### config.mk
export PLATFORM = ihp-sg13g2
export DESIGN_NAME = mux_n_pipe
export DESIGN_NICKNAME = d
export VERILOG_FILES = /design/src/rtl/mux_n_pipe.sv
export SDC_FILE = /design/constraint.sdc
export NUM_CORES = 1
export LEC_CHECK = 0
export BUFFER_PORTS_ARGS = -buffer_cell sg13g2_buf_2
export CAP_MARGIN = 0
export CORE_ASPECT_RATIO = 1.5
export CORE_MARGIN = 22
export CORE_UTILIZATION = 36
export CTS_BUF_LIST = sg13g2_buf_8
export CTS_CLUSTER_DIAMETER = 30
export DETAILED_ROUTE_END_ITERATION = 10
export RECOVER_POWER = 25
export SLEW_MARGIN = 40
export SYNTH_ARGS = -nofsm -noshare
export SYNTH_HDL_FRONTEND = slang
export SYNTH_SLANG_ARGS = --single-unit
export TNS_END_PERCENT = 5
### constraint.sdc
create_clock -name clk -period 2.3 [get_ports clk]
set_input_delay 0 -clock clk [delete_from_list [all_inputs] [get_ports clk]]
set_output_delay 0 -clock clk [all_outputs]
set_load 0.005 [all_outputs]
### src/rtl/mux_n_pipe.sv
`default_nettype none
// ============================================================================
// Module   : mux_n_pipe
// Purpose  : NUM_IN x WIDTH select mux feeding a 2-entry skid buffer with
//            valid/ready on both sides. Optional macro MUX_BYPASS_EN enables a
//            zero-latency pass-through while the buffer is empty.
// Revision : 1.0  initial release
// ============================================================================
module mux_n_pipe #(
   parameter  int WIDTH  = 32,
   parameter  int NUM_IN = 4,
   localparam int SEL_W  = (NUM_IN > 1) ? $clog2(NUM_IN) : 1
) (
   input  logic                    clk,
   input  logic                    reset,
   input  logic                    in_valid,
   output logic                    in_ready,
   input  logic [SEL_W-1:0]        sel,
   input  logic [NUM_IN*WIDTH-1:0] in_data,
   output logic                    out_valid,
   input  logic                    out_ready,
   output logic [WIDTH-1:0]        out_data,
   output logic                    out_sel_err
);

   logic [WIDTH-1:0] w_mux_data;
   logic             w_mux_err;

   logic [1:0]       r_count;
   logic             r_wr_ptr;
   logic             r_rd_ptr;
   logic [WIDTH-1:0] r_mem_data [2];
   logic [1:0]       r_mem_err;

   logic             w_empty;
   logic             w_full;
   logic             w_bypass;
   logic             w_accept;
   logic             w_push;
   logic             w_pop;
   logic             w_head_ptr;

   // An unmatched select leaves zero data with the error flag raised.
   always_comb begin
      w_mux_data = '0;
      w_mux_err  = 1'b1;
      for (int k = 0; k < NUM_IN; k++) begin
         if (sel == k[SEL_W-1:0]) begin
            w_mux_data = in_data[k*WIDTH +: WIDTH];
            w_mux_err  = 1'b0;
         end
      end
   end

   assign w_empty  = (r_count == 2'd0);
   assign w_full   = (r_count == 2'd2);
   assign in_ready = ~w_full & ~reset;

`ifdef MUX_BYPASS_EN
   assign w_bypass = w_empty & out_ready & ~reset;
`else
   assign w_bypass = 1'b0;
`endif

   assign w_accept = in_valid & in_ready;
   assign w_push   = w_accept & ~w_bypass;
   assign w_pop    = ~w_empty & out_ready;

   // When empty, the slot behind the read pointer holds the last beat shown.
   assign w_head_ptr = w_empty ? ~r_rd_ptr : r_rd_ptr;

   always_comb begin
      out_valid   = ~w_empty;
      out_data    = r_mem_data[w_head_ptr];
      out_sel_err = ~w_empty & r_mem_err[w_head_ptr];
      if (w_bypass && in_valid) begin
         out_valid   = 1'b1;
         out_data    = w_mux_data;
         out_sel_err = w_mux_err;
      end
   end

   always_ff @(posedge clk or posedge reset) begin
      if (reset) begin
         r_count       <= 2'd0;
         r_wr_ptr      <= 1'b0;
         r_rd_ptr      <= 1'b0;
         r_mem_err     <= 2'b00;
         r_mem_data[0] <= '0;
         r_mem_data[1] <= '0;
      end else begin
         if (w_push) begin
            r_mem_data[r_wr_ptr] <= w_mux_data;
            r_mem_err[r_wr_ptr]  <= w_mux_err;
            r_wr_ptr             <= ~r_wr_ptr;
         end
         if (w_pop) begin
            r_rd_ptr <= ~r_rd_ptr;
         end
         case ({w_push, w_pop})
            2'b10:   r_count <= r_count + 2'd1;
            2'b01:   r_count <= r_count - 2'd1;
            default: r_count <= r_count;
         endcase
      end
   end

endmodule
`default_nettype wire

==> results of run 1 <==
## placed cells by master, fill, tap and decap left out
cell	Yosys	layout
sg13g2_or2_2	1	1
sg13g2_mux2_1	96	96
sg13g2_nor2b_2	1	1
sg13g2_nand2b_1	2	2
sg13g2_nor2b_1	2	2
sg13g2_nand3b_1	1	1
sg13g2_mux4_1	32	32
sg13g2_buf_8	3	17
sg13g2_dfrbpq_1	68	68
sg13g2_buf_1	3	32
sg13g2_inv_1	2	14
sg13g2_dlygate4sd3_1	0	1
sg13g2_and2_1	1	1
sg13g2_xnor2_1	1	1
sg13g2_tielo	1	1
sg13g2_buf_2	9	168
sg13g2_o21ai_1	4	4
sg13g2_xor2_1	1	1
sg13g2_a21oi_1	1	1
sg13g2_mux2_2	2	2
sg13g2_nor2_1	1	1
sg13g2_nor3_1	1	1
sg13g2_nand2b_2	1	1
sg13g2_nand2_1	1	1
## worst min-delay path: cells and delay by family
kind                   cells  cell delay, ps
AOI/OAI and AO/OA          2             100
buffers and inverters      1              70
and+or+nand+nor            1              60
## worst paths after layout
kind / start / to / slack, ps / cells past startpoint
worst max-delay path: r_count[0]$_DFFE_PP0P_ / out_data[31] / 640 / 6
worst min-delay path: in_valid / r_count[1]$_DFFE_PP0P_ / 60 / 4
worst max register to register: r_count[1]$_DFFE_PP0P_ / r_mem_data[29]$_DFFE_PP0P_ / 740 / 6
worst min register to register: r_rd_ptr$_DFFE_PP0P_ / r_rd_ptr$_DFFE_PP0P_ / 310 / 1
max in group asynchronous: reset / r_mem_data[8]$_DFFE_PP0P_ / 1580 / 4
min in group asynchronous: reset / r_count[0]$_DFFE_PP0P_ / 180 / 2
## final cells by class
cell class	count	area [um^2]	area share, %
flip-flops and latches	68	3330	37.9
multi-input cells	149	3200	36.4
repair buffers	201	1770	20.2
clock buffers	17	401	4.57
clock inverters	12	65.3	0.744
inverters	2	10.9	0.124
tie cells	1	7.26	0.0826
## what timing repair did
item,in CTS,in global routing
gates resized for setup,0,0
hold buffers,1,0
hold endpoints to repair,2,0
setup buffers,0,0
## registers in the layout (all words and copies together), names as in the netlist
| name | count |
|---|---|
| r_count | 2 |
| r_wr_ptr | 1 |
| r_rd_ptr | 1 |
| r_mem_data | 64 |
## cells in the mapped netlist
library cell	number
sg13g2_mux2_1	96
sg13g2_dfrbpq_1	68
sg13g2_mux4_1	32
sg13g2_buf_2	9
sg13g2_buf_4	5
sg13g2_o21ai_1	4
sg13g2_buf_1	3
sg13g2_buf_8	3
sg13g2_inv_1	2
sg13g2_mux2_2	2
sg13g2_nand2b_1	2
sg13g2_nor2b_1	2
sg13g2_a21oi_1	1
sg13g2_and2_1	1
sg13g2_nand2_1	1
sg13g2_nand2b_2	1
sg13g2_nand3b_1	1
sg13g2_nor2_1	1
sg13g2_nor2b_2	1
sg13g2_nor3_1	1
sg13g2_or2_2	1
sg13g2_tielo	1
sg13g2_xnor2_1	1
sg13g2_xor2_1	1
## power by group through the flow
stage / clock network [mW] / registers, mW / logic (mW)
CTS: 0.914 / 2.59 / 1.65
floorplan: 0 / 2.52 / 1.09
detailed placement: 0 / 2.59 / 1.64
global placement: 0 / 2.59 / 1.63
global route: 0.963 / 2.62 / 1.76
finish: 0.893 / 2.58 / 1.60
## metal layers
metal   wire length, um  vias up  GRT usage (%)  part of all wire [%]
Metal1                -     1418              -                     -
Metal2             9000     1069           17.1                    57
Metal3             6660        6           9.81                    42
Metal4               25        0              0                  0.16
Metal5                0        -              0                     0
## kinds of logic (layout without fill, tap and decap cells)
group,after synthesis,after routing
muxes,130,130
other,1,1
and+or+nand+nor,12,12
DFF,68,68
xor gates and xnor gates,2,2
buffers and inverters,22,232
AOI/OAI and AO/OA,5,5
## per-stage QoR
step                      cells  hold slack (ps)  power (mW)  cell area, um^2  util [%]
after floorplan             240             27.2        3.61             6790         -
after global placement      420              185        4.21             8300      44.6
after detailed placement    420              188        4.24             8300      44.6
after CTS                   450             55.2        5.15             8790      47.2
after global routing        450             47.7        5.34             8780      47.2
final                       450             63.4        5.07             8780      47.2
==> metrics.log, run 1 <==
INFO  metric finClkSkew = 6.91 ps
INFO  metric fin_crit_sh = 72.3%
INFO  metric clock_tree_buffer_depth = 2
INFO  metric drc = 0
INFO  metric worst_setup_path_end_kind = output port
INFO  metric first_global_vias = just under 3000
INFO  metric drv_slew = 0
INFO  metric synth-xor-area-share = 0.427%
INFO  metric dr_total_vias = 2493
INFO  metric main_combinational_cell_family_by_area_after_synthesis = multiplexers
INFO  metric min-delay-path-class = in -> reg
INFO  metric grt_max_degree = 17
INFO  metric antenna-diode-count = 0
INFO  metric synthesis.area_per_instance = roughly 28 um^2
INFO  metric max_clock_freq = around 600 MHz
INFO  metric pwr-share-seq = 50.8%
INFO  metric syn-num-nets = 374
INFO  metric pre_cts_slack = 726 ps
INFO  metric synthSimpleGateAreaFrac = 1.76%
INFO  metric n_fill_cell = about 1100
INFO  metric globalRoute.totalOverflow = 0
INFO  metric synth.area.mux_share = 44.2%
INFO  metric crit_path_top_delay_cell = sg13g2_xor2_1
INFO  metric first_pass_iters = 4
INFO  metric critPathLaunchType = register
INFO  metric critical_path.max_stage_delay = 350 ps
INFO  metric setup_slack = 638 ps
INFO  metric synthDominantAreaCellType = sg13g2_dfrbpq_1
INFO  metric crit_family = buffers and inverters
INFO  metric p_int = 3.98 mW
INFO  metric gr-usage-all-layers = 6.51%
INFO  metric relative_max_transition_margin = roughly 80%
INFO  metric powerDensity = between 500 and 600 mW/mm^2
INFO  metric io_buffer_count = 167
INFO  metric synth_area = 0.00679 mm^2
INFO  metric ant_nets = 0
INFO  metric netlist_instances = 240
INFO  metric placeableCoreArea = 0.0186 mm^2
INFO  metric rsz0062_at_grt = false
INFO  metric ys.warnings.count = 1
INFO  metric final_setup_violation_count = 0
INFO  metric finalHoldViolCount = 0
INFO  metric crit_path_most_repeated_cell = sg13g2_buf_2
INFO  metric critPathKind = reg -> out
INFO  metric worstPathCellList = or2_2 -> xor2_1 -> buf_2 -> buf_1 -> mux2_2 -> buf_2
INFO  metric area_delta_synth_final = 29.3%
INFO  metric tritoncts = built
INFO  metric clkPwrFrac = 17.6%
INFO  metric clkSlewWorstSetupHoldPaths = 30 ps
INFO  metric starting_density_of_the_core = 36.5%
INFO  metric arrival_time_worst_endpoint = 1660 ps
INFO  metric worst_ep_required_time = 2300 ps
INFO  metric power_leakage = about 670 nW
INFO  metric status = finished, violations left
INFO  metric drt_iter0_drc = 133
INFO  metric grt_antenna_before_repair = 0
INFO  metric floorplan.die_area = between 0.03 and 0.04 mm^2
INFO  metric tns = 0 ps
INFO  metric post_route_cells_drive_above_1_share = between 40 and 50%
INFO  metric max_cap_viol_count = 0
INFO  metric chipHeight = 212 um
INFO  metric synth_compound_area_share = less than 1%
INFO  metric final.min_clock_period = between 1500 and 2000 ps
INFO  metric synthTopCellsByArea = sg13g2_dfrbpq_1 49%, sg13g2_mux2_1 26%, sg13g2_mux4_1 18%
INFO  metric dp_hpwl = ~13000 um
INFO  metric tapcell.inserted = 0
INFO  metric clock_latency = 230 ps
INFO  metric power.net_switching = 1.09 mW
INFO  metric power.ir.vdd_worst = 4.04 mV
INFO  metric detail_route.wirelength = 15700 um
INFO  metric design.final.nets = roughly 570
INFO  metric cts_inserted_buffers = 17
INFO  metric pwr-share-comb = 31.6%
INFO  metric netlist.area_leader.share = 49.1%
INFO  metric vias_per_std_cell = 5.54
INFO  metric wire_length_of_the_first_global_routing_pass = ~23000 um
INFO  metric worst-path-buf-inv = 3
INFO  metric dieWidth = about 160 um
INFO  metric htree_levels = 4
INFO  metric yosysSeqAreaShare = 49.1%
INFO  metric row_count = 44
INFO  metric critical_path.max_fanout = 8
INFO  metric failed_checks = fanout limit
INFO  metric routabilityCongestion = 0.583
INFO  metric numClockSinks = 68
INFO  metric top_level_ports = between 150 and 200
INFO  metric clock_tree_root = sg13g2_buf_8
INFO  metric pins_over_their_fanout_limit = 1
INFO  metric synth.lib_cells_used.distinct = 24
INFO  metric synth.ff_latch_count = 68
INFO  metric timing_worst_slew_pin_value = 443 ps
INFO  metric switching_share_of_power = 21.6%
INFO  metric wl_per_cell = 34.9 um
(Power assumes the default switching activity.)
==> run 2: changes to the inputs <==
clock period = 1.6 ns   (was 2.3 ns; I/O delays follow)
==> run 2 against run 1 <==
Net effect: the flow still finishes with violations (fanout limit); final area up 0.39%; first-iteration DRC count is 32% lower; power grew 43%; clock skew down 5.1 ps; worst hold slack better by 20 ps; via count is 0.80% higher; clock power is 41% higher; non-clock buffer count rose by 3; cell count rose by 0.67%; die area unchanged; register-to-register slack worse by 450 ps; critical endpoint is now out_data[14]; largest power group unchanged.
==> metrics.log, run 2 (synthesized netlist as in run 1, its figures left out) <==
INFO  metric vias_per_std_cell = 5.55 (was 5.54)
INFO  metric finalHoldViolCount = 0 (unchanged)
INFO  metric post_route_cells_drive_above_1_share = 42.8% (was 42.2%)
INFO  metric max_cap_viol_count = 0 (unchanged)
INFO  metric drc = 0 (unchanged)
INFO  metric setup_slack = 165 ps (was 638 ps)
INFO  metric min-delay-path-class = in -> reg (unchanged)
INFO  metric mostFrequentLayoutCells = 171 x sg13g2_buf_2, 96 x sg13g2_mux2_1, 68 x sg13g2_dfrbpq_1 (was 168 x sg13g2_buf_2, 96 x sg13g2_mux2_1, 68 x sg13g2_dfrbpq_1)
INFO  metric timing_worst_slew_pin_value = 361 ps (was 443 ps)
INFO  metric critical_path.max_fanout = 7 (was 8)
INFO  metric critPathKind = reg -> out (unchanged)
INFO  metric max_clock_freq = 697 MHz
INFO  metric first_pass_iters = 4 (unchanged)
INFO  metric tns = 0 ps (unchanged)
INFO  metric floorplan.die_area = 0.0331 mm^2 (unchanged)
INFO  metric chipHeight = 212 um (unchanged)
INFO  metric clkSlewWorstSetupHoldPaths = 30 ps (about the same)
INFO  metric numClockSinks = 68 (unchanged)
INFO  metric power_leakage = 677 nW (was 672 nW)
INFO  metric power.total = 7.27 mW (was 5.07 mW)
INFO  metric dieWidth = 156 um (unchanged)
INFO  metric cts_inserted_buffers = 17 (unchanged)
INFO  metric failed_checks = fanout limit (unchanged)
INFO  metric first_global_vias = 3014 (was 2964)
INFO  metric dpl.cell_count = 423 (was 420)
INFO  metric final_setup_violation_count = 0 (unchanged)
INFO  metric regMostFlops = r_mem_data (unchanged)
INFO  metric pre_cts_slack = 283 ps (was 726 ps)
INFO  metric powerDensity = 825 mW/mm^2 (was 577 mW/mm^2)
INFO  metric power.ir.vdd_worst = 11.2 mV (was 4.04 mV)
INFO  metric multiInputGateArea = 0.00320 mm^2 (unchanged)
INFO  metric top_level_ports = 169 (unchanged)
INFO  metric post_cts_resized = 0 (unchanged)
INFO  metric placeableCoreArea = 0.0186 mm^2 (unchanged)
INFO  metric seqCellArea = 0.00333 mm^2 (unchanged)
INFO  metric globalRoute.totalOverflow = 0 (unchanged)
INFO  metric final.min_clock_period = about 1400 ps
INFO  metric drv_slew = 0 (unchanged)
INFO  metric antenna-diode-count = 0 (unchanged)
INFO  metric starting_density_of_the_core = 36.5% (unchanged)
INFO  metric final_std_cell_area_no_fill = 0.00882 mm^2 (was 0.00878 mm^2)
INFO  metric design.final.nets = 577 (was 574)
INFO  metric critPathLaunchType = register (unchanged)
INFO  metric finClkSkew = 1.77 ps (was 6.91 ps)
INFO  metric dp_hpwl = 13100 um (about the same)
INFO  metric drt_iter0_drc = 91 (was 133)
INFO  metric n_fill_cell = 1057 (was 1087)
INFO  metric htree_levels = 4 (unchanged)
INFO  metric detail_route.wirelength = 15500 um (was 15700 um)
INFO  metric placement.cell_area = 0.00834 mm^2 (was 0.00830 mm^2)
INFO  metric clock_tree_buffer_depth = 2 (unchanged)
INFO  metric rsz0062_at_grt = false (unchanged)
INFO  metric arrival_time_worst_endpoint = 1430 ps (was 1660 ps)
INFO  metric io_buffer_count = 167 (unchanged)
INFO  metric fin_crit_sh = 89.7%
INFO  metric routabilityCongestion = 0.583 (about the same)
INFO  metric finalNonFillerCells = 453 (was 450)
INFO  metric grt_max_degree = 17 (unchanged)
INFO  metric pins_over_their_fanout_limit = 1 (unchanged)
INFO  metric area_delta_synth_final = 29.8% (was 29.3%)
INFO  metric status = finished, violations left (unchanged)
INFO  metric flip_flop_count_of_the_largest_register_after_layout = 64 (unchanged)
INFO  metric final_common_cell = sg13g2_buf_2 (unchanged)
INFO  metric tapcell.inserted = 0 (unchanged)
INFO  metric ant_nets = 0 (unchanged)
INFO  metric row_count = 44 (unchanged)
INFO  metric wire_length_of_the_first_global_routing_pass = 22900 um (about the same)
INFO  metric layout_top_registers = r_mem_data: 64 flops, r_count: 2 flops (unchanged)
INFO  metric clock_latency = 220 ps (was 230 ps)
INFO  metric grt_antenna_before_repair = 0 (unchanged)
INFO  metric worst_setup_path_end_kind = output port (unchanged)
INFO  metric tritoncts = built (unchanged)
INFO  metric relative_max_transition_margin = 85.6% (was 82.3%)
INFO  metric finalHoldWorstSlack = 83.3 ps (was 63.4 ps)
INFO  metric gr-usage-all-layers = 6.41% (was 6.51%)
INFO  metric worst_ep_required_time = 1600 ps (was 2300 ps)
INFO  metric wl_per_cell = 34.2 um (was 34.9 um)
INFO  metric final_core_util = 47.4% (was 47.2%)
INFO  metric dr_total_vias = 2513 (was 2493)
INFO  metric clock_tree_root = sg13g2_buf_8 (unchanged)
==> run 2: changes by cell type in the layout (fill, tap and decap cells not counted) <==
| cell | before | now |
|---|---|---|
| sg13g2_buf_2 | 168 | 171 |
| sg13g2_buf_1 | 32 | 31 |
| sg13g2_buf_4 | 0 | 1 |
==> run 2: final cells by class <==
cell class,instances,area share (%)
clock buffers,17,4.55
clock inverters,12,0.741
inverters,2,0.123
multi-input cells,149,36.2
flip-flops and latches,68,37.8
tie cells,1,0.0823
repair buffers,204,20.5
==> run 2: final timing paths <==
kind | slack, ps | end | cells after the start | from
worst max register to register | 290 | r_mem_data[7]$_DFFE_PP0P_ | 5 | r_count[1]$_DFFE_PP0P_
worst min register to register | 290 | r_rd_ptr$_DFFE_PP0P_ | 1 | r_rd_ptr$_DFFE_PP0P_
max in group asynchronous | 790 | r_mem_data[53]$_DFFE_PP0P_ | 5 | reset
worst min-delay path | 80 | r_wr_ptr$_DFFE_PP0P_ | 4 | in_valid
worst max-delay path | 170 | out_data[14] | 6 | r_count[0]$_DFFE_PP0P_
min in group asynchronous | 120 | r_mem_data[0]$_DFFE_PP0P_ | 2 | reset
==> run 2: worst max-delay path, cell delays in order (launching register included) <==
cell and delay, ps:
sg13g2_dfrbpq_1 230, sg13g2_or2_2 130, sg13g2_xor2_1 170, sg13g2_buf_2 180, sg13g2_buf_1 210, sg13g2_mux2_1 210
sg13g2_buf_2 80
==> run 2: layer usage <==
| metal | share of wire (%) | GRT usage (%) | vias up | wire length (um) |
|---|---|---|---|---|
| Metal5 | 0 | 0 | - | 0 |
| Metal4 | 0.34 | 0 | 0 | 52 |
| Metal3 | 43 | 10.0 | 6 | 6670 |
| Metal2 | 57 | 16.3 | 1082 | 8770 |
| Metal1 | - | - | 1425 | - |
==> run 2: where the power goes <==
part / internal (mW) / switching (mW)
Clock: 0.794 / 0.469
Sequential: 3.42 / 0.267
Combinational: 1.51 / 0.814
==> run 2: what timing repair did <==
| item | in CTS | in global routing |
|---|---|---|
| hold buffers | 1 | 0 |
| setup buffers | 0 | 0 |
| hold endpoints to repair | 2 | 0 |
==> run 3: changes to the inputs <==
RECOVER_POWER = not set   (was 25)
==> run 3 against run 2 <==
Net effect: via count barely moved; combinational power hardly changed; critical endpoint unchanged; the run still ends with fanout limit unresolved; power hardly changed.
==> metrics.log, run 3 (synthesized netlist as in run 1, its figures left out) <==
INFO  metric ant_nets = 0 (unchanged)
INFO  metric final_std_cell_area_no_fill = 0.00882 mm^2 (about the same)
INFO  metric relative_max_transition_margin = 85.6% (unchanged)
INFO  metric placement.cell_area = 0.00834 mm^2 (unchanged)
INFO  metric drt_iter0_drc = 88 (was 91)
INFO  metric worst_setup_path_end_kind = output port (unchanged)
INFO  metric seqCellArea = 0.00333 mm^2 (unchanged)
INFO  metric area_delta_synth_final = 29.9% (was 29.8%)
INFO  metric drc = 0 (unchanged)
INFO  metric n_fill_cell = 1055 (was 1057)
INFO  metric clkSlewWorstSetupHoldPaths = 30 ps (about the same)
INFO  metric wl_per_cell = 34.2 um (about the same)
INFO  metric reg2reg_slack = 290 ps (about the same)
INFO  metric post_cts.repair.setup_buffers = 0 (unchanged)
INFO  metric pwr-share-seq = 50.6% (about the same)
INFO  metric first_global_vias = 3014 (unchanged)
INFO  metric numClockSinks = 68 (unchanged)
INFO  metric first_pass_iters = 4 (unchanged)
INFO  metric powerDensity = 824 mW/mm^2 (was 825 mW/mm^2)
INFO  metric fin_crit_sh = 89.7% (about the same)
INFO  metric clock_tree_buffer_depth = 2 (unchanged)
INFO  metric tapcell.inserted = 0 (unchanged)
INFO  metric max_clock_freq = 697 MHz (about the same)
INFO  metric power.ir.vdd_worst = 11.2 mV (about the same)
INFO  metric final_setup_violation_count = 0 (unchanged)
INFO  metric grt_max_degree = 17 (unchanged)
INFO  metric crit_path_most_repeated_cell = sg13g2_buf_2 (unchanged)
INFO  metric worst_ep_required_time = 1600 ps (about the same)
INFO  metric dieWidth = 156 um (unchanged)
INFO  metric grt_antenna_before_repair = 0 (unchanged)
INFO  metric worst-path-buf-inv = 3 (unchanged)
INFO  metric final_common_cell = sg13g2_buf_2 (unchanged)
INFO  metric floorplan.die_area = 0.0331 mm^2 (unchanged)
INFO  metric antenna-diode-count = 0 (unchanged)
INFO  metric dr_total_vias = 2514 (was 2513)
INFO  metric flip_flop_count_of_the_largest_register_after_layout = 64 (unchanged)
INFO  metric critPathKind = reg -> out (unchanged)
INFO  metric finalHoldViolCount = 0 (unchanged)
INFO  metric rr_worst_depth = 5 (unchanged)
INFO  metric worstPathCellList = or2_2 -> xor2_1 -> buf_2 -> buf_1 -> mux2_1 -> buf_2 (unchanged)
INFO  metric power.net_switching = 1.55 mW (about the same)
INFO  metric min-delay-path-class = in -> reg (unchanged)
INFO  metric max_cap_viol_count = 0 (unchanged)
INFO  metric vias_per_std_cell = 5.55 (about the same)
INFO  metric finClkSkew = 1.77 ps (about the same)
INFO  metric crit_path_top_delay_cell = sg13g2_dfrbpq_1 (unchanged)
INFO  metric placeableCoreArea = 0.0186 mm^2 (unchanged)
INFO  metric detail_route.wirelength = 15500 um (about the same)
INFO  metric pins_over_their_fanout_limit = 1 (unchanged)
INFO  metric power.total = 7.27 mW (about the same)
INFO  metric switching_share_of_power = 21.3% (about the same)
INFO  metric tritoncts = built (unchanged)
INFO  metric starting_density_of_the_core = 36.5% (unchanged)
INFO  metric failed_checks = fanout limit (unchanged)
INFO  metric status = finished, violations left (unchanged)
INFO  metric finalNonFillerCells = 453 (unchanged)
INFO  metric rsz0062_at_grt = false (unchanged)
INFO  metric design.final.nets = 577 (unchanged)
INFO  metric htree_levels = 4 (unchanged)
INFO  metric routabilityCongestion = 0.583 (unchanged)
INFO  metric final.min_clock_period = 1440 ps (was 1430 ps)
INFO  metric drv_slew = 0 (unchanged)
INFO  metric globalRoute.totalOverflow = 0 (unchanged)
INFO  metric gr-usage-all-layers = 6.41% (unchanged)
INFO  metric p_int = 5.72 mW (about the same)
INFO  metric chipHeight = 212 um (unchanged)
INFO  metric arrival_time_worst_endpoint = 1440 ps (was 1430 ps)
INFO  metric pwr-share-comb = 32.0% (about the same)
INFO  metric critical_path.max_stage_delay = 230 ps (about the same)
INFO  metric layout_top_registers = r_mem_data: 64 flops, r_count: 2 flops (unchanged)
INFO  metric row_count = 44 (unchanged)
INFO  metric top_level_ports = 169 (unchanged)
INFO  metric multiInputGateArea = 0.00320 mm^2 (unchanged)
INFO  metric clock_latency = 220 ps (about the same)
INFO  metric worst_hold_path_cells = 4 (unchanged)
INFO  metric cp_num_cells = 6 (unchanged)
INFO  metric crit_family = buffers and inverters (unchanged)
INFO  metric critPathLaunchType = register (unchanged)
INFO  metric cts_inserted_buffers = 17 (unchanged)
INFO  metric timing_worst_slew_pin_value = 361 ps (unchanged)
INFO  metric power_leakage = 678 nW (was 677 nW)
INFO  metric post_route_cells_drive_above_1_share = 43.3% (was 42.8%)
INFO  metric clkPwrFrac = 17.4% (about the same)
INFO  metric critical_path.max_fanout = 7 (unchanged)
INFO  metric clock_tree_root = sg13g2_buf_8 (unchanged)
INFO  metric regMostFlops = r_mem_data (unchanged)
INFO  metric tns = 0 ps (unchanged)
INFO  metric dpl.cell_count = 423 (unchanged)
INFO  metric dp_hpwl = 13100 um (unchanged)
INFO  metric io_buffer_count = 167 (unchanged)
INFO  metric mostFrequentLayoutCells = 173 x sg13g2_buf_2, 96 x sg13g2_mux2_1, 68 x sg13g2_dfrbpq_1 (was 171 x sg13g2_buf_2, 96 x sg13g2_mux2_1, 68 x sg13g2_dfrbpq_1)
INFO  metric wire_length_of_the_first_global_routing_pass = 22900 um (unchanged)
-- run 3: final timing paths --
check                                  startpoint                          to
min in group asynchronous                   reset   r_mem_data[0]$_DFFE_PP0P_
max in group asynchronous                   reset  r_mem_data[53]$_DFFE_PP0P_
hold / removal                           in_valid        r_wr_ptr$_DFFE_PP0P_
setup / recovery           r_count[0]$_DFFE_PP0P_                out_data[14]
hold reg to reg              r_rd_ptr$_DFFE_PP0P_        r_rd_ptr$_DFFE_PP0P_
setup reg to reg           r_count[1]$_DFFE_PP0P_   r_mem_data[7]$_DFFE_PP0P_
-- run 3: cell type report --
type | instances | area share, %
Timing Repair Buffer | 204 | 20.5
Inverter | 2 | 0.123
Sequential cell | 68 | 37.8
Clock buffer | 17 | 4.55
Tie cell | 1 | 0.0823
Clock inverter | 12 | 0.740
Multi-Input combinational cell | 149 | 36.2
-- run 3: metal layers --
layer | part of all wire (%) | wire length (um) | up-vias | track usage (%)
Metal2 | 57 | 8760 | 1083 | 16.3
Metal3 | 43 | 6670 | 6 | 10.0
Metal4 | 0.34 | 52 | 0 | 0
Metal1 | - | - | 1425 | -
Metal5 | 0 | 0 | - | 0
-- run 3: repair_timing --
item,in CTS,in global routing
endpoints found under the hold margin,2,0
hold buffers,1,0
resized for setup,0,0
-- run 3: power groups by stage --
stage / sequential, mW / clock, mW / combinational (mW)
detailed placement: 3.71 / 0 / 2.39
global placement: 3.69 / 0 / 2.37
finish: 3.68 / 1.26 / 2.33
global route: 3.75 / 1.36 / 2.56
CTS: 3.70 / 1.29 / 2.41
floorplan: 3.62 / 0 / 1.57
-- run 3: metrics by stage --
stage	worst slack (ps)	hold slack (ps)	utilization, %
after global placement	329	191	44.8
after detailed placement	283	201	44.8
after global routing	24.0	89.9	47.4
after CTS	118	74.2	47.4
final	165	83.3	47.4
after floorplan	204	27.2	-
-- run 3: worst min-delay path: stages --
cell             delay, ps
sg13g2_buf_2            60
sg13g2_nand2b_2         60
sg13g2_o21ai_1          80
sg13g2_nand2b_1         40
